--- config.mk ---
export PLATFORM = asap7
export DESIGN_NAME = cacheline_adaptor
export DESIGN_NICKNAME = d
export VERILOG_FILES = /design/src/rtl/cache_types.sv /design/src/rtl/cacheline_adaptor.sv
export SDC_FILE = /design/constraint.sdc
export NUM_CORES = 1
export LEC_CHECK = 0
export BUFFER_PORTS_ARGS = -buffer_cell BUFx2_ASAP7_75t_R
export CELL_PAD_IN_SITES_DETAIL_PLACEMENT = 1
export CELL_PAD_IN_SITES_GLOBAL_PLACEMENT = 1
export CORE_MARGIN = 3
export CORE_UTILIZATION = 46
export CORNER = TC
export DETAILED_ROUTE_END_ITERATION = 16
export GPL_TIMING_DRIVEN = 0
export PLACE_DENSITY = 0.95
export RECOVER_POWER = 25
export SLEW_MARGIN = 20
export SYNTH_ARGS = -nofsm -noshare
export SYNTH_HDL_FRONTEND = slang
export SYNTH_SLANG_ARGS = --single-unit
--- constraint.sdc ---
# times in ps, capacitances in fF
create_clock -name clk -period 820 [get_ports clk]
set_input_delay 123 -clock clk [delete_from_list [all_inputs] [get_ports clk]]
set_output_delay 123 -clock clk [all_outputs]
set_load 0.5 [all_outputs]
--- src/rtl/cache_types.sv ---
// Shared types and constants for the cache-to-memory burst adaptor.
package cache_types;

    localparam int S_OFFSET = 5;
    localparam int N_BEATS  = 4;

    typedef logic [255:0] line_t;
    typedef logic [63:0]  burst_t;

    typedef enum logic [1:0] {
        IDLE,
        READ,
        WRITE,
        DONE
    } adaptor_state_t;

endpackage

--- src/rtl/cacheline_adaptor.sv ---
// Turns whole-line read/write requests from the cache into 4-beat, 64-bit
// bursts on the main-memory interface and answers with a one-cycle resp.
module cacheline_adaptor
    import cache_types::*;
#(
    parameter int s_offset = S_OFFSET,
    parameter int s_line   = $bits(line_t),
    parameter int s_burst  = $bits(burst_t)
) (
    input  logic               clk,
    input  logic               rst,

    input  logic [31:0]        pmem_address,
    input  logic               pmem_read,
    input  logic               pmem_write,
    input  logic [s_line-1:0]  pmem_wdata,
    output logic [s_line-1:0]  pmem_rdata,
    output logic               pmem_resp,

    output logic [31:0]        mem_address,
    output logic               mem_read,
    output logic               mem_write,
    output logic [s_burst-1:0] mem_wdata,
    input  logic [s_burst-1:0] mem_rdata,
    input  logic               mem_resp
);

    localparam int n_beats = s_line / s_burst;
    localparam logic [31:0] LINE_MASK = ~((32'd1 << s_offset) - 32'd1);
    localparam logic [1:0]  LAST_BEAT = 2'(n_beats - 1);

    adaptor_state_t state;
    logic [1:0]     cnt;

    // Line buffer viewed as beats; beat 0 is the least-significant 64 bits.
    logic [n_beats-1:0][s_burst-1:0] buffer;

    always_ff @(posedge clk) begin
        if (rst) begin
            state       <= IDLE;
            cnt         <= '0;
            pmem_rdata  <= '0;
            pmem_resp   <= 1'b0;
            mem_address <= '0;
            mem_read    <= 1'b0;
            mem_write   <= 1'b0;
        end else begin
            pmem_resp <= 1'b0;
            case (state)
                IDLE: begin
                    cnt <= '0;
                    // Write wins when both are raised; the cache re-requests the read.
                    if (pmem_write) begin
                        buffer      <= pmem_wdata;
                        mem_address <= pmem_address & LINE_MASK;
                        mem_write   <= 1'b1;
                        state       <= WRITE;
                    end else if (pmem_read) begin
                        mem_address <= pmem_address & LINE_MASK;
                        mem_read    <= 1'b1;
                        state       <= READ;
                    end
                end

                READ: begin
                    if (mem_resp) begin
                        buffer[cnt] <= mem_rdata;
                        cnt         <= cnt + 2'd1;
                        if (cnt == LAST_BEAT) begin
                            // Final beat bypasses the buffer so the line is complete on entry to DONE.
                            pmem_rdata <= {mem_rdata, buffer[n_beats-2:0]};
                            pmem_resp  <= 1'b1;
                            mem_read   <= 1'b0;
                            state      <= DONE;
                        end
                    end
                end

                WRITE: begin
                    if (mem_resp) begin
                        cnt <= cnt + 2'd1;
                        if (cnt == LAST_BEAT) begin
                            pmem_resp <= 1'b1;
                            mem_write <= 1'b0;
                            state     <= DONE;
                        end
                    end
                end

                DONE: begin
                    state <= IDLE;
                end

                default: begin
                    state <= IDLE;
                end
            endcase
        end
    end

    always_comb begin
        mem_wdata = '0;
        if (state == WRITE) begin
            mem_wdata = buffer[cnt];
        end
    end

endmodule

--- asap7_excerpts/config.mk ---
# From asap7/config.mk (excerpt)
# A value set with ?= is a default, which the design's own settings replace.
export DONT_USE_CELLS          = *x1p*_ASAP7* *xp*_ASAP7*
export DONT_USE_CELLS          += SDF* ICG*
export PLACE_DENSITY ?= 0.60
export MIN_ROUTING_LAYER       ?= M2
export MIN_CLK_ROUTING_LAYER   ?= M4
export MAX_ROUTING_LAYER       ?= M7
--- asap7_excerpts/tech.lef ---
# From asap7/lef/asap7_tech_1x_201209.lef (excerpt)
LAYER M1
  TYPE ROUTING ;
  DIRECTION VERTICAL ;
  PITCH 0.036 ;
  WIDTH 0.018 ;
END M1
LAYER M2
  TYPE ROUTING ;
  DIRECTION HORIZONTAL ;
  WIDTH 0.018 ;
  PITCH 0.045 0.036 ;
END M2
LAYER M3
  TYPE ROUTING ;
  DIRECTION VERTICAL ;
  PITCH 0.036 ;
  WIDTH 0.018 ;
END M3
LAYER M4
  TYPE ROUTING ;
  DIRECTION HORIZONTAL ;
  PITCH 0.048 ;
  WIDTH 0.024 ;
END M4
LAYER M5
  TYPE ROUTING ;
  DIRECTION VERTICAL ;
  PITCH 0.048 ;
  WIDTH 0.024 ;
END M5
LAYER M6
  TYPE ROUTING ;
  DIRECTION HORIZONTAL ;
  PITCH 0.064 ;
  WIDTH 0.032 ;
END M6
LAYER M7
  TYPE ROUTING ;
  DIRECTION VERTICAL ;
  PITCH 0.064 ;
  WIDTH 0.032 ;
  TYPE ROUTING ;
  DIRECTION VERTICAL ;
END M7
# From asap7/lef/asap7sc7p5t_28_R_1x_220121a.lef (excerpt)
SITE asap7sc7p5t
  CLASS CORE ;
  SIZE 0.054 BY 0.270 ;
END asap7sc7p5t
--- asap7_excerpts/setRC.tcl ---
# From asap7/setRC.tcl (excerpt)
# Resistance in kohm and capacitance in fF, per um of wire. Final timing uses extracted values instead.
set_layer_rc -layer M2 -resistance 4.62311E-02 -capacitance 1.84542E-01
set_layer_rc -layer M3 -resistance 3.63251E-02 -capacitance 1.53955E-01
set_layer_rc -layer M4 -resistance 2.03083E-02 -capacitance 1.89434E-01
set_layer_rc -layer M5 -resistance 1.93005E-02 -capacitance 1.71593E-01
set_layer_rc -layer M6 -resistance 1.18619E-02 -capacitance 1.76146E-01
set_layer_rc -layer M7 -resistance 1.25311E-02 -capacitance 1.47030E-01
set_wire_rc -signal -resistance 3.23151E-02 -capacitance 1.73323E-01
set_wire_rc -clock -resistance 5.13971E-02 -capacitance 1.44549E-01
--- asap7_excerpts/cells.lib ---
/* Excerpt of the cell library that the flow read, with its values unchanged. Cells: for some kinds
   of gate, the type with the most instances after synthesis of the first run. It also covers part
   of the worst setup path after layout of the first run. Delay tables are given for some arcs of
   that path. The other tables are samples, cut to their first index points. All files have the
   units and conditions of the first. Everything else is left out. */
/* asap7/lib/NLDM/asap7sc7p5t_INVBUF_RVT_TT_nldm_220122.lib.gz */
library (asap7sc7p5t_INVBUF_RVT_TT_nldm_211120) {
  delay_model : table_lookup;
  capacitive_load_unit (1,ff);
  leakage_power_unit : "1pW";
  time_unit : "1ps";
  voltage_unit : "1V";
  nom_temperature : 25;
  nom_voltage : 0.7;
  operating_conditions (PVT_0P7V_25C) {
    process : 1;
    temperature : 25;
    voltage : 0.7;
  }
  lu_table_template (delay_template_7x7_x1) {
    variable_1 : input_net_transition;
    variable_2 : total_output_net_capacitance;
  }
  cell (BUFx2_ASAP7_75t_R) {
    area : 0.0729;
    pin (Y) {
      direction : output;
      function : "A";
      timing () {
        related_pin : "A";
        timing_sense : positive_unate;
        timing_type : combinational;
        cell_rise (delay_template_7x7_x1) {
          index_1 ("5, 10, 20, 40, 80, 160, 320");
          index_2 ("1.44, 2.88, 5.76, 11.52, 23.04, 46.08, 92.16");
          values ( \
            "17.1391, 20.4947, 26.5415, 38.1179, 60.9729, 106.576, 197.685", \
            "18.9382, 22.2233, 28.3809, 39.8884, 62.7182, 108.327, 199.436", \
            "22.2077, 25.515, 31.5351, 43.0399, 65.9169, 111.526, 202.637", \
            "27.6291, 31.04, 37.1229, 48.6769, 71.4952, 117.088, 208.215", \
            "34.9755, 38.488, 44.615, 56.2311, 79.1033, 124.755, 215.846", \
            "44.65, 48.4698, 54.6971, 66.3408, 89.2373, 135.164, 226.117", \
            "56.8816, 61.3067, 67.9985, 79.7046, 102.412, 148.057, 239.265" \
          );
        }
      }
    }
    pin (A) {
      direction : input;
      capacitance : 0.534279;
      rise_capacitance : 0.534279;
      fall_capacitance : 0.53423;
    }
  }
  cell (INVx1_ASAP7_75t_R) {
    area : 0.04374;
    leakage_power () {
      value : 51.1588;
    }
    pin (Y) {
      direction : output;
      function : "!A";
      timing () {
        related_pin : "A";
        timing_sense : negative_unate;
        timing_type : combinational;
        cell_rise (delay_template_7x7_x1) {
          index_1 ("5, 10, 20, 40, 80, 160, 320");
          index_2 ("0.72, 1.44, 2.88, 5.76, 11.52, 23.04, 46.08");
          values ( \
            "6.90715, 9.84125, 15.5755, 26.9756, 49.6911, 95.0852, 185.841", \
            "8.69936, 11.6159, 17.3129, 28.738, 51.4415, 96.774, 187.526", \
            "11.5932, 15.2686, 21.1646, 32.4575, 55.0418, 100.506, 191.151", \
            "15.6899, 20.6986, 28.2361, 39.9619, 62.513, 107.798, 198.791", \
            "21.0838, 28.1233, 38.7407, 54.3196, 77.9532, 123.03, 213.516", \
            "28.5652, 38.3047, 53.061, 74.7708, 106.1, 154.007, 243.749", \
            "38.8422, 52.0426, 72.259, 102.852, 146.785, 210.057, 305.864" \
          );
        }
      }
    }
    pin (A) {
      direction : input;
      capacitance : 0.619928;
      rise_capacitance : 0.619928;
      fall_capacitance : 0.619647;
    }
  }
}
/* asap7/lib/NLDM/asap7sc7p5t_OA_RVT_TT_nldm_211120.lib.gz */
library (asap7sc7p5t_OA_RVT_TT_nldm_211120) {
  lu_table_template (delay_template_7x7_x1) {
    variable_1 : input_net_transition;
    variable_2 : total_output_net_capacitance;
  }
  cell (OA211x2_ASAP7_75t_R) {
    area : 0.11664;
    leakage_power () {
      value : 158.446;
    }
    pin (Y) {
      direction : output;
      function : "(A1 * B * C) + (A2 * B * C)";
    }
    pin (A1) {
      direction : input;
      capacitance : 0.488092;
      rise_capacitance : 0.483123;
      fall_capacitance : 0.488092;
    }
    pin (A2) {
      direction : input;
      capacitance : 0.516908;
      rise_capacitance : 0.516651;
      fall_capacitance : 0.516908;
    }
    pin (B) {
      direction : input;
      capacitance : 0.393812;
      rise_capacitance : 0.393812;
      fall_capacitance : 0.387549;
    }
    pin (C) {
      direction : input;
      capacitance : 0.404454;
      rise_capacitance : 0.404454;
      fall_capacitance : 0.395856;
    }
  }
  cell (OA21x2_ASAP7_75t_R) {
    area : 0.10206;
    pin (Y) {
      direction : output;
      function : "(A1 * B) + (A2 * B)";
      timing () {
        related_pin : "A1";
        timing_sense : positive_unate;
        timing_type : combinational;
        cell_fall (delay_template_7x7_x1) {
          index_1 ("5, 10, 20, 40, 80, 160, 320");
          index_2 ("1.44, 2.88, 5.76, 11.52, 23.04, 46.08, 92.16");
          values ( \
            "23.8591, 27.3456, 33.0815, 43.1277, 62.1637, 99.7438, 174.61", \
            "25.1168, 28.5936, 34.3381, 44.4101, 63.4601, 101.034, 175.903", \
            "27.6404, 31.1131, 36.8611, 46.9376, 66.0017, 103.549, 178.44", \
            "32.2388, 35.7356, 41.5246, 51.5884, 70.4543, 108.009, 182.874", \
            "39.1001, 42.8197, 48.804, 59.0562, 78.017, 115.582, 190.418", \
            "49.133, 53.105, 59.41, 69.9982, 89.3092, 126.96, 201.885", \
            "63.2581, 67.6833, 74.4906, 85.5832, 104.962, 142.539, 217.486" \
          );
        }
      }
    }
    pin (A1) {
      direction : input;
      capacitance : 0.554684;
      rise_capacitance : 0.547145;
      fall_capacitance : 0.554684;
    }
    pin (A2) {
      direction : input;
      capacitance : 0.584891;
      rise_capacitance : 0.583924;
      fall_capacitance : 0.584891;
    }
    pin (B) {
      direction : input;
      capacitance : 0.572654;
      rise_capacitance : 0.572654;
      fall_capacitance : 0.565111;
    }
  }
}
/* asap7/lib/NLDM/asap7sc7p5t_SEQ_RVT_TT_nldm_220123.lib */
library (asap7sc7p5t_SEQ_RVT_TT_nldm_220123) {
  power_lut_template (passive_power_template_7x1) {
    variable_1 : input_transition_time;
  }
  cell (DFFHQNx1_ASAP7_75t_R) {
    area : 0.2916;
    leakage_power () {
      value : 229.737;
    }
    pin (QN) {
      direction : output;
      function : "IQN";
    }
    pin (CLK) {
      direction : input;
      capacitance : 0.474736;
      rise_capacitance : 0.474467;
      fall_capacitance : 0.474736;
      internal_power () {
        when : "(!D * !QN)";
        fall_power (passive_power_template_7x1) {
          index_1 ("5, 10");
          values ( \
            "0.573837, 0.570405" \
          );
        }
      }
    }
    pin (D) {
      direction : input;
      capacitance : 0.558822;
      rise_capacitance : 0.558822;
      fall_capacitance : 0.555706;
    }
    ff (IQN,IQNN) {
      clocked_on : "CLK";
      next_state : "!D";
    }
  }
}
; ---- Word-level counts from Yosys, hierarchy flattened
; Index checks and enable logic that the tools add are counted.
[totals]
reg_bits = 551
wordCells = 72
out_inout_bits = 355
inputBits = 357
[op_classes]
bitwise_logic = 3
mux = 26
n_eq_ne = 14
reduce_logical = 15
addsub = 1
order_cmp = 2
[op_table]
columns = operator, n
row1 = 2-to-1 mux 256 bit, 2
row2 = one-hot mux 256 bit (2 select lines), 1
row3 = bitwise mux 256 bit, 1
row4 = 2-to-1 mux 64 bit, 3
row5 = binary-select mux 64 bit (select 2 bit), 1
row6 = demux 64 bit (select 2 bit), 1
row7 = 2-to-1 mux 32 bit, 2
row8 = "inequality test 2 bit, second input constant", 7
row9 = 2-to-1 mux 2 bit, 5
row10 = AND reduction 4 bit, 2
row11 = nonzero test 2 bit, 4
row12 = "equality test 2 bit, second input constant", 3
row13 = 2-to-1 mux 1 bit, 6
row14 = one-hot mux 2 bit (3 select lines), 1
row15 = AND reduction 3 bit, 2
row16 = AND reduction 5 bit, 1
row17 = "inequality test 2 x 1 -> 1 bit, second input constant", 2
row18 = one-hot mux 1 bit (2 select lines), 2
row19 = one-hot mux 2 bit (2 select lines), 1
row20 = AND reduction 2 bit, 2
row21 = "< comparator 2 x 3 -> 1 bit, second input constant", 1
row22 = "inequality test 3 bit, second input constant", 1
row23 = inverter 1 bit, 3
row24 = OR reduction 3 bit, 1
row25 = 6 further kinds, 6

; ---- Logic depth before layout (Yosys ltp)
; Gate-level depths: netlist of the first run.
[depth]
word_depth = 7
ltp_mapped = 8
depth_no_buf = 4

; ---- Worst setup path after synthesis of the first run
; No wires, ideal clock.
[synth_timing]
path_kind = register to output
startpoint = reg cnt[0]
endpoint = out mem_wdata[10]
n_path_buf = 3
arrival_ps = 231.9
stages_incl_launch_ff = 8
t_required_ps = 697.0
setup_slack_ps = 465.1
cell_sequence = DFFHQNx1 BUFx3 INVx1 BUFx2 BUFx3 NAND2x1 OA211x2 OA21x2
[synth_between]
elab_chain_cells = 3
[synth_rtl]
columns = element, line_no
row1 = "start, declared", cacheline_adaptor.sv:33  ; logic [1:0] cnt;
row2 = "start signal, assigned", cacheline_adaptor.sv:68  ; cnt <= cnt + 2'd1;
row3 = "start signal, assigned", cacheline_adaptor.sv:81  ; cnt <= cnt + 2'd1;
row4 = binary-select mux 64 bit (select 2 bit), cacheline_adaptor.sv:104  ; mem_wdata = buffer[cnt];
row5 = 2-to-1 mux 64 bit (not written as such), cacheline_adaptor.sv:104
row6 = 2-to-1 mux 64 bit, cacheline_adaptor.sv:103  ; if (state == WRITE) begin
row7 = "end, declared", cacheline_adaptor.sv:23  ; output logic [s_burst-1:0] mem_wdata,
; Every way passes these cells. The select of a mux whose other input is x is not followed.

; ---- Worst setup path after layout of the first run
[layout_timing]
startpoint = reg cnt[0]
endpoint = out mem_wdata[22]
; Same word-level chain as after synthesis.

; ---- The excerpt's cells in the synthesized netlist of the first run
[synth_cells_by_type]
columns = cell, n, total_area_um2
row1 = DFFHQNx1, 546, 159.214
row2 = INVx1, 485, 21.214
row3 = OA211x2, 419, 48.872
row4 = BUFx2, 213, 15.528
row5 = OA21x2, 67, 6.838
row6 = types not in the excerpt (23), 1073, 130.549
row7 = all cells, 2803, 382.215

; ---- Slew, load and delay along the final worst setup path of the first run
; Loads are pin plus wire capacitance. Wire resistance can move a delay away from a plain table lookup.
[layout_launch]
path_kind = register to output
launch_clk_at_ps = 101.8
[layout_arcs]
columns = cell, arc, edges, wire_delay_in_ps, in_slew_ps, fanout, output_load_fF, cell_delay_ps, out_arrival_ps
row1 = DFFHQNx1, CLK -> QN, rise -> fall, 0.0, 18.2, 2, 1.13, 52.8, 154.5
row2 = BUFx2, A -> Y, fall -> fall, 0.1, 22.1, 10, 7.38, 35.0, 189.6
row3 = INVx1, A -> Y, fall -> rise, 0.9, 31.1, 5, 3.52, 27.5, 217.9
row4 = BUFx2, A -> Y, rise -> rise, 0.3, 37.7, 10, 12.56, 48.6, 266.8
row5 = BUFx3, A -> Y, rise -> rise, 4.3, 63.6, 10, 12.78, 44.8, 315.8
row6 = NAND2x1, B -> Y, rise -> fall, 2.7, 45.7, 1, 1.12, 15.6, 334.2
row7 = OA211x2, B -> Y, fall -> fall, 0.2, 18.3, 1, 1.11, 38.6, 372.9
row8 = OA21x2, A1 -> Y, fall -> fall, 0.1, 14.1, 1, 0.74, 24.4, 397.5
row9 = BUFx2, A -> Y, fall -> fall, 0.1, 8.8, 1, 1.22, 19.2, 416.8
[layout_path_end]
arrival_ps = 417.0
t_required_ps = 697.0
setup_slack_ps = 280.0

==> summary.txt, run 1 <==
Worst setup path
  – Worst Setup End Kind: output port
  – Reg2reg setup slack: 413 ps
  – CP required: 697 ps
  – Startpoint types: flop
  – Worst Path Max Fanout: 10
  – Crit path DAT: 417 ps
  – R2R Path End: pmem_rdata[38]
  – Kind of critical path: flop to output port
  – Reg2reg start: state[1]
  – Register-to-Register Path Depth: 8

Synthesis
  – Yosys cell types: 28
  – Top-area cell type share of the netlist area: 0.417
  – Mapped Area: 382 um2
  – Mean Syn Cell Area: 0.136 um2
  – Mapped Cells: 2803
  – Synth area leaders: DFFHQNx1, OA211x2, AOI22x1
  – Register area share after synthesis: 0.417
  – Yosys warning count: 1
  – Dominant cell type by area after synthesis: DFFHQNx1
  – #FFs+latches synth: 546

Place
  – Post-DP HPWL: 12100 um
  – IO buf count: 637
  – Post-placement cell count: 3707
  – Gpl congestion: 0.620

Layout
  – Layout fillers: 5703
  – ANT cells: 0
  – Leading cell types in the layout, fill and taps excluded: BUFx2, DFFHQNx1, INVx1
  – Area growth syn-to-layout: 16.7%
  – Final Core Density: 0.547
  – Most common cell after layout, fill and taps aside: BUFx2
  – Share of cells above drive strength 1: 0.452
  – Final net count: 3833
  – Non-Filler Instances: 3761

Die
  – Core Region: 816 um2
  – Die Footprint: 1210 um2
  – Core Rows: 105
  – # IOs: 712
  – Die extent in y: 34.8 um
  – Initial core utilization: 0.468
  – Overall die width: 34.8 um

Clock network
  – Clock sink count: 546
  – Clk buf depth: 3
  – Post-CTS setup buffer count: 0
  – Clock Latency Late Sink: 109 ps
  – Htree depth: 1
  – Clock-pin slew on the worst setup and hold paths: 24 ps
  – CTS Buf Count: 30
  – CTS tree: built
  – Clk Tree Root Cell: BUFx8
  – Post-CTS sizing: 0
  – Cts hold-fix bufs: 0

Detailed routing
  – Initial DRC count: 707
  – M3 wire length: 6660 um
  – Routed WL: 15000 um
  – Via density: 8.30
  – DRC viols: 0
  – M4 routed WL: 2450 um
  – DR pass1 iterations: 4
  – Routed WL per cell: 3.99 um
  – DRT antenna net count: 0
  – Vias: 31200
  – WL M2: 4630 um

Worst hold path
  – Worst min-delay path category: primary input to flop
  – Endpoint of the worst hold path: buffer[224]
  – Hold Crit Depth: 3
  – Hold path startpoint: pmem_wdata[224]

Timing
  – Tmin final: 540 ps
  – Slew margin rel.: 0.591
  – Post-Route Hold Slack: 33.7 ps
  – Final hold vios: 0
  – Pins Over Slew Limit: 0
  – Final setup viols: 0
  – Setup tns final: 0 ps
  – Slew of the pin with the lowest slew margin: 131 ps
  – RSZ-0062 raised after global routing: false
  – Fin Clk Skew: 14.4 ps
  – Fin crit share: 0.659
  – Peak Freq: 1850 MHz

Pwr
  – Combinational group share of total power: 0.192
  – VDD IR-drop max: 2.49 mV
  – Switching pwr: 585 uW
  – Int Power: 1430 uW
  – Power density cells: 4510 nW/um2
  – Seq pwr share: 0.514
  – Clock power frac: 0.295
  – Switching Share: 0.291
  – Pleak: 0.427 uW

GRT
  – M3 GRT Util: 0.271
  – Via count of the first global-routing pass: 28300
  – First-pass GRT wire length: 20400 um
  – Overflow after GRT: 0
  – GR peak layer: M2
  – Largest net degree at the start of global routing: 25
  – GRT Overall Usage: 0.141
  – M4 global-route usage: 0.0825
  – M2 usage: 0.272

Status
  – Status: complete, no violations

Job
  – Max_cap viols: 0
==> sequential cells by signal, summed over array words and instances (netlist names) <==
name and count:
mem_read 1, pmem_rdata 256, pmem_resp 1, cnt 2, mem_address 27, state 2
mem_write 1, buffer 256
==> cell families (layout without fill, tap and decap cells) <==
| logic type | after synthesis | after routing | share of synthesized area |
|---|---|---|---|
| AO/OA/AOI/OAI | 1006 | 1006 | 0.343 |
| other | 1 | 5 | 0.000114 |
| AND/OR/NAND/NOR | 434 | 434 | 0.0996 |
| adder cells (fa/ha/maj) | 1 | 1 | 0.000343 |
| buffers and inverters | 815 | 1506 | 0.140 |
| flip-flops | 546 | 546 | 0.417 |
==> worst max path at each step <==
stage / from / end / slack [ps] / cells after the start
floorplan: cnt[0] / mem_wdata[10] / 465 / 7
global placement: cnt[0] / mem_wdata[12] / 399 / 8
detailed placement: cnt[0] / mem_wdata[14] / 400 / 8
CTS: cnt[0] / mem_wdata[22] / 287 / 8
global route: cnt[0] / mem_wdata[14] / 263 / 8
finish: cnt[0] / mem_wdata[22] / 280 / 8
==> cells in the mapped netlist (all sizes together) <==
cell    count
NAND2     349
OAI22     256
TIELO       1
AND4        2
AO32        1
OA21       67
AOI22     256
BUF       328
OR3         2
NOR2        3
AO221       1
AOI211      1
OA211     419
DFFHQN    546
AND3        3
AO21        4
INV       487
OR2        64
AND2       10
MAJ         1
AOI21       1
OR5         1
==> layer usage <==
layer / part of all wire / vias up
M5: 0.084 / 8
M4: 0.16 / 582
M1: - / 10900
M6: 0.00047 / 0
M7: 0 / -
M2: 0.31 / 17100
M3: 0.44 / 2614
==> cell type report <==
type                            count  area [um2]  area share
Tie cell                            5       0.219    0.000490
Clock buffer                       46        11.7      0.0263
Clock inverter                      8        1.15     0.00258
Sequential cell                   546         159       0.357
Inverter                          487        21.3      0.0478
Tap cell                          263        7.67      0.0172
Multi-Input combinational cell   1441         169       0.380
Timing Repair Buffer              637        46.4       0.104
Buffer                            328        28.9      0.0648
==> power groups by stage <==
stage | logic [uW] | registers [uW] | clock network (uW)
floorplan | 287 | 1050 | 0
global placement | 378 | 1060 | 0
detailed placement | 384 | 1060 | 0
CTS | 386 | 1030 | 589
global route | 400 | 1040 | 612
finish | 385 | 1030 | 592
==> per-stage QoR <==
step                power, uW  area (um2)  worst slack (ps)
global placement         1440         436               399
floorplan                1340         382               465
CTS                      2010         449               287
detailed placement       1450         436               400
global route             2050         446               263
finish                   2010         446               280
==> worst max-delay path: stages (launching register included) <==
cell and delay, ps:
DFFHQNx1 53, BUFx2 35, INVx1 27, BUFx2 49, BUFx3 45, NAND2x1 16, OA211x2 39, OA21x2 24
BUFx2 19
No activity file was read; power rests on OpenSTA's default activity.
==> run 2: changes to the inputs <==
Settings changed: CORE_UTILIZATION 46 to 43, PLACE_DENSITY 0.95 to 0.9.
Clock period 820 ps to 500 ps, I/O delays scaled along.
==> summary.txt, run 2 (synthesis results as in run 1) <==
Status
  – Status: complete, no violations

Pwr
  – Seq pwr share: 0.498 (-0.016)
  – Combinational group share of total power: 0.214 (+0.022)
  – Clock power frac: 0.288 (-0.007)
  – Switching pwr: 1030 uW (+76%)
  – Switching Share: 0.300 (+0.00936)
  – VDD IR-drop max: 3.14 mV (+27%)
  – Int Power: 2390 uW (+68%)
  – Pleak: 0.469 uW (+9.8%)
  – Overall Power: 3420 uW (+70%)
  – Power density cells: 7070 nW/um2 (+57%)

Worst setup path
  – Worst Setup End Kind: output port
  – Worst Path Max Fanout: 10 (unchanged)
  – Crit path DAT: 416 ps (about the same)
  – Reg2reg start: state[0]
  – Kind of critical path: flop to output port
  – Reg2reg setup slack: 118 ps (-295 ps)
  – Register-to-Register Path Depth: 8 (unchanged)
  – CP required: 425 ps (-272 ps)
  – Startpoint types: flop
  – R2R Path End: buffer[100]

Clock network
  – Clock-pin slew on the worst setup and hold paths: 21 ps (-3 ps)
  – CTS Buf Count: 31 (+3.3%)
  – Clk Tree Root Cell: BUFx8
  – Clock Latency Late Sink: 106 ps (-3 ps)
  – Clk buf depth: 3 (unchanged)
  – Htree depth: 1 (unchanged)
  – CTS tree: built
  – Clock sink count: 546 (unchanged)

GRT
  – GRT Overall Usage: 0.154 (+0.0133)
  – Via count of the first global-routing pass: 32300 (+14%)
  – First-pass GRT wire length: 23400 um (+15%)
  – Overflow after GRT: 0 (unchanged)
  – Largest net degree at the start of global routing: 25 (unchanged)

Place
  – IO buf count: 637 (unchanged)
  – DP Area: 437 um2 (about the same)
  – Gpl congestion: 0.624 (+0.66%)
  – Post-DP HPWL: 12200 um (+0.91%)
  – Post-placement cell count: 3717 (+0.27%)

Detailed routing
  – Via density: 8.31 (+0.15%)
  – DRC viols: 0 (unchanged)
  – Routed WL: 17400 um (+16%)
  – Routed WL per cell: 4.09 um (+2.5%)
  – DRT antenna net count: 0 (unchanged)
  – DR pass1 iterations: 6 (+2)
  – Vias: 35300 (+13%)
  – Initial DRC count: 696 (-1.6%)

Die
  – Overall die width: 35.8 um (+2.8%)
  – # IOs: 712 (unchanged)
  – Die Footprint: 1280 um2 (+5.8%)
  – Core Rows: 109 (+3.8%)
  – Die extent in y: 35.8 um (+2.8%)
  – Initial core utilization: 0.436 (-0.0319)
  – Core Region: 876 um2 (+7.3%)

Layout
  – ANT cells: 0 (unchanged)
  – Most common cell after layout, fill and taps aside: BUFx2
  – Top Registers: buffer (256), pmem_rdata (256), mem_address (27)
  – Fin area: 484 um2 (+8.4%)
  – Non-Filler Instances: 4244 (+13%)
  – Leading cell types in the layout, fill and taps excluded: BUFx2, DFFHQNx1, INVx1
  – Share of cells above drive strength 1: 0.517 (+0.0656)
  – Final net count: 4304 (+12%)
  – Final Core Density: 0.552 (+0.00563)
  – Area growth syn-to-layout: 26.5%

Timing
  – Slew margin rel.: 0.676 (+0.0847)
  – Final hold vios: 0 (unchanged)
  – Fin Clk Skew: 13.0 ps (-1.33 ps)
  – RSZ-0062 raised after global routing: false
  – Setup tns final: 0 ps (unchanged)
  – Pins Over Slew Limit: 0 (unchanged)
  – Final setup viols: 0 (unchanged)
  – Slew of the pin with the lowest slew margin: 104 ps (-27.1 ps)
  – Fin crit share: 0.983
  – Peak Freq: 2040 MHz
  – Tmin final: 491 ps

Worst hold path
  – Hold path startpoint: pmem_wdata[196]
  – Hold Crit Depth: 4 (+1)
  – Worst min-delay path category: primary input to flop
  – Endpoint of the worst hold path: buffer[196]

Job
  – Max_cap viols: 0 (unchanged)
-- run 2: cell count changes in the layout (fill, tap and decap cells not counted), sizes merged --
cell | before | now
INV | 493 | 494
BUF | 1011 | 1484
CKINVDC | 2 | 1
-- run 2: cell type report --
class                      instances  area [um2]
clock inverter                     8       0.962
inverter                         487        21.3
clock buffer                      49        11.8
fill                            6080         392
timing repair buffer            1107        80.7
buffer                           328        31.9
multi-input combinational       1441         169
sequential                       546         159
tie                                5       0.219
tap                              273        7.96
-- run 2: critical path: stages, from the launching register on --
cell and delay, ps:
DFFHQNx1 55, BUFx3 30, BUFx2 57, BUFx2 59, NAND2x1 17, OA211x2 39
OA21x2 26, BUFx2 21
-- run 2: worst max path at each step --
stage | from | to | depth (start not counted)
floorplan | cnt[0] | mem_wdata[10] | 7
global placement | cnt[0] | mem_wdata[12] | 8
detailed placement | cnt[0] | mem_wdata[12] | 8
CTS | cnt[0] | mem_wdata[12] | 8
global route | cnt[0] | mem_wdata[31] | 7
finish | cnt[0] | mem_wdata[53] | 7
-- run 2: through the flow --
stage / hold WS, ps / setup slack, ps
floorplan: 50.5 / 193
global placement: 51.4 / 120
detailed placement: 52.0 / 120
CTS: 0.0570 / 4.17
global route: 0.656 / 2.35
finish: 4.16 / 8.63
-- run 2: power by group through the flow --
stage	Combinational [uW]	Sequential, uW	Clock (uW)
finish	732	1700	987
global route	755	1710	1010
CTS	703	1700	971
detailed placement	628	1740	0
global placement	620	1740	0
floorplan	471	1720	0
-- run 2: metal layers --
metal / wire, um / GRT usage
M6: 8 / 0
M4: 2690 / 0.0770
M2: 5150 / 0.292
M7: 0 / 0
M5: 1430 / 0.0689
M3: 8090 / 0.315
-- run 2: what timing repair did --
action / in CTS / in global routing
endpoints found under the setup margin: 0 / 7
hold endpoints to repair: 285 / 13
gates resized for setup: 0 / 2
setup buffers: 0 / 0
hold buffers: 461 / 9
==> run 3: changes to the inputs <==
--- a/config.mk
+++ b/config.mk
@@ -17,2 +17,3 @@
 export RECOVER_POWER = 25
+export SETUP_SLACK_MARGIN = 30.0
 export SLEW_MARGIN = 20
--- a/constraint.sdc
+++ b/constraint.sdc
@@ -4,2 +4,2 @@
 set_output_delay 75 -clock clk [all_outputs]
-set_load 0.5 [all_outputs]
+set_load 2 [all_outputs]
==> summary.txt, run 3 (synthesis results as in run 1) <==
Worst setup path
  – Reg2reg start: state[0]
  – CP most frequent cell: BUFx2
  – Kind of critical path: flop to output port
  – Worst Path Max Fanout: 10 (unchanged)
  – Critical-path cell list: BUFx2 > INVx2 > BUFx2 > BUFx3 > OA211x2 > OA21x2 > BUFx2
  – Reg2reg setup slack: 115 ps (-3 ps)
  – Crit path DAT: 400 ps (-17 ps)
  – Register-to-Register Path Depth: 8 (unchanged)
  – Worst Setup End Kind: output port
  – R2R Path End: buffer[118]
  – CP required: 425 ps (about the same)
  – Worst Setup SP: cnt[0]
  – Startpoint types: flop
  – End of the critical path: mem_wdata[53]
  – Crit-path max cell delay: 56 ps (-3 ps)
  – Worst path slowest cell: DFFHQNx1

GRT
  – Via count of the first global-routing pass: 32300 (-0.18%)
  – GRT Overall Usage: 0.154 (-0.000211)
  – Largest net degree at the start of global routing: 25 (unchanged)
  – First-pass GRT wire length: 23400 um (about the same)
  – Overflow after GRT: 0 (unchanged)

Layout
  – Top Registers: buffer (256), pmem_rdata (256), mem_address (27)
  – ANT cells: 0 (unchanged)
  – Final net count: 4308 (+0.093%)
  – Share of cells above drive strength 1: 0.518 (+0.000989)
  – Leading cell types in the layout, fill and taps excluded: BUFx2, DFFHQNx1, INVx1
  – Most common cell after layout, fill and taps aside: BUFx2
  – Area growth syn-to-layout: 26.7%

Place
  – Gpl congestion: 0.624 (unchanged)
  – Post-DP HPWL: 12200 um (unchanged)
  – IO buf count: 637 (unchanged)

Timing
  – Slew margin rel.: 0.635 (-0.0402)
  – Setup tns final: 0 ps (unchanged)
  – Pins Over Slew Limit: 0 (unchanged)
  – Tmin final: 475 ps (-16.7 ps)
  – RSZ-0062 raised after global routing: true
  – Fin Clk Skew: 12.0 ps (-1.00 ps)
  – Slew of the pin with the lowest slew margin: 117 ps (+12.9 ps)
  – Peak Freq: 2110 MHz (+3.5%)
  – Final setup viols: 0 (unchanged)
  – Final hold vios: 0 (unchanged)
  – Fin crit share: 0.949 (-0.0334)

Worst hold path
  – Worst min-delay path category: primary input to flop

Pwr
  – VDD IR-drop max: 3.09 mV (-1.7%)
  – Overall Power: 3440 uW (+0.49%)
  – Power density cells: 7100 nW/um2 (+0.35%)
  – Pleak: 0.471 uW (+0.29%)

Clock network
  – CTS tree: built
  – Post-CTS setup buffer count: 0 (unchanged)
  – CTS Buf Count: 31 (unchanged)
  – Clock-pin slew on the worst setup and hold paths: 24 ps (+3 ps)
  – Clock sink count: 546 (unchanged)
  – Clk buf depth: 3 (unchanged)
  – Clk Tree Root Cell: BUFx8
  – Clock Latency Late Sink: 110 ps (+4 ps)
  – Htree depth: 1 (unchanged)

Detailed routing
  – DRT antenna net count: 0 (unchanged)
  – Vias: 35300 (+0.077%)
  – Routed WL per cell: 4.08 um (-0.20%)
  – DR pass1 iterations: 7 (+1)
  – Routed WL: 17300 um (-0.11%)
  – Via density: 8.31 (about the same)
  – DRC viols: 0 (unchanged)
  – Initial DRC count: 736 (+5.7%)

Die
  – Die extent in y: 35.8 um (unchanged)
  – Die Footprint: 1280 um2 (unchanged)
  – Overall die width: 35.8 um (unchanged)
  – Core Rows: 109 (unchanged)
  – Core Region: 876 um2 (unchanged)
  – Initial core utilization: 0.436 (unchanged)
  – # IOs: 712 (unchanged)

Status
  – Status: complete, no violations

Job
  – Max_cap viols: 0 (unchanged)
run 3: cell count changes in the layout (fill, tap and decap cells not counted), sizes merged:
cell,previous run,this run
BUF,1484,1488
run 3: how the worst min path moves through the flow:
stage                    start          end  slack (ps)  cells after the start
6_report       pmem_wdata[218]  buffer[218]           4                      4
5_1_grt         pmem_wdata[96]   buffer[96]        0.03                      4
4_1_cts          mem_rdata[26]  buffer[154]        0.06                      3
3_5_place_dp       buffer[178]  buffer[178]          52                      1
3_3_place_gp       buffer[169]  buffer[169]          51                      1
2_1_floorplan      buffer[100]  buffer[100]          50                      1
run 3: critical path: cells and delay by family, from the launching register on:
family                 cells  cell delay [ps]
buffers and inverters      5              166
AO/OA/AOI/OAI              2               66
flip-flops                 1               56
run 3: per-stage QoR:
stage                     setup WS, ps  hold slack, ps  cells  instance area [um2]  utilization
after global routing              14.6          0.0277   4248                  484        0.553
after detailed placement           117            52.0   3717                  437        0.499
after CTS                         29.8          0.0570   4235                  484        0.552
final                             25.3            3.65   4248                  484        0.553
after floorplan                    190            50.5   2807                  382            -
after global placement             117            51.4   3717                  437        0.499
run 3: metal layers:
layer,global-route usage,share of wire,wire [um]
M7,0,0,0
M6,0,0.00035,6
M4,0.0759,0.16,2690
M5,0.0661,0.079,1360
M2,0.293,0.30,5150
M3,0.316,0.47,8120
run 3: power breakdown:
part,leakage [uW],internal [uW],switching (uW),total (uW)
logic,0.329,351,398,749
clock network,0.0190,495,492,987
registers,0.122,1550,153,1700
run 3: cell type report:
class	count	area, um2
buffer	328	32.3
clock buffer	49	11.8
clock inverter	8	0.962
fill	6089	391
inverter	487	21.3
multi-input combinational	1441	169
sequential	546	159
tap	273	7.96
tie	5	0.219
timing repair buffer	1111	81.0
run 3: repair_timing:
| action | CTS | global route |
|---|---|---|
| gates cloned | 0 | 0 |
| gates resized for setup | 16 | 9 |
| hold endpoints to repair | 285 | 17 |
| hold buffers | 461 | 13 |
| setup endpoints to repair | 60 | 56 |
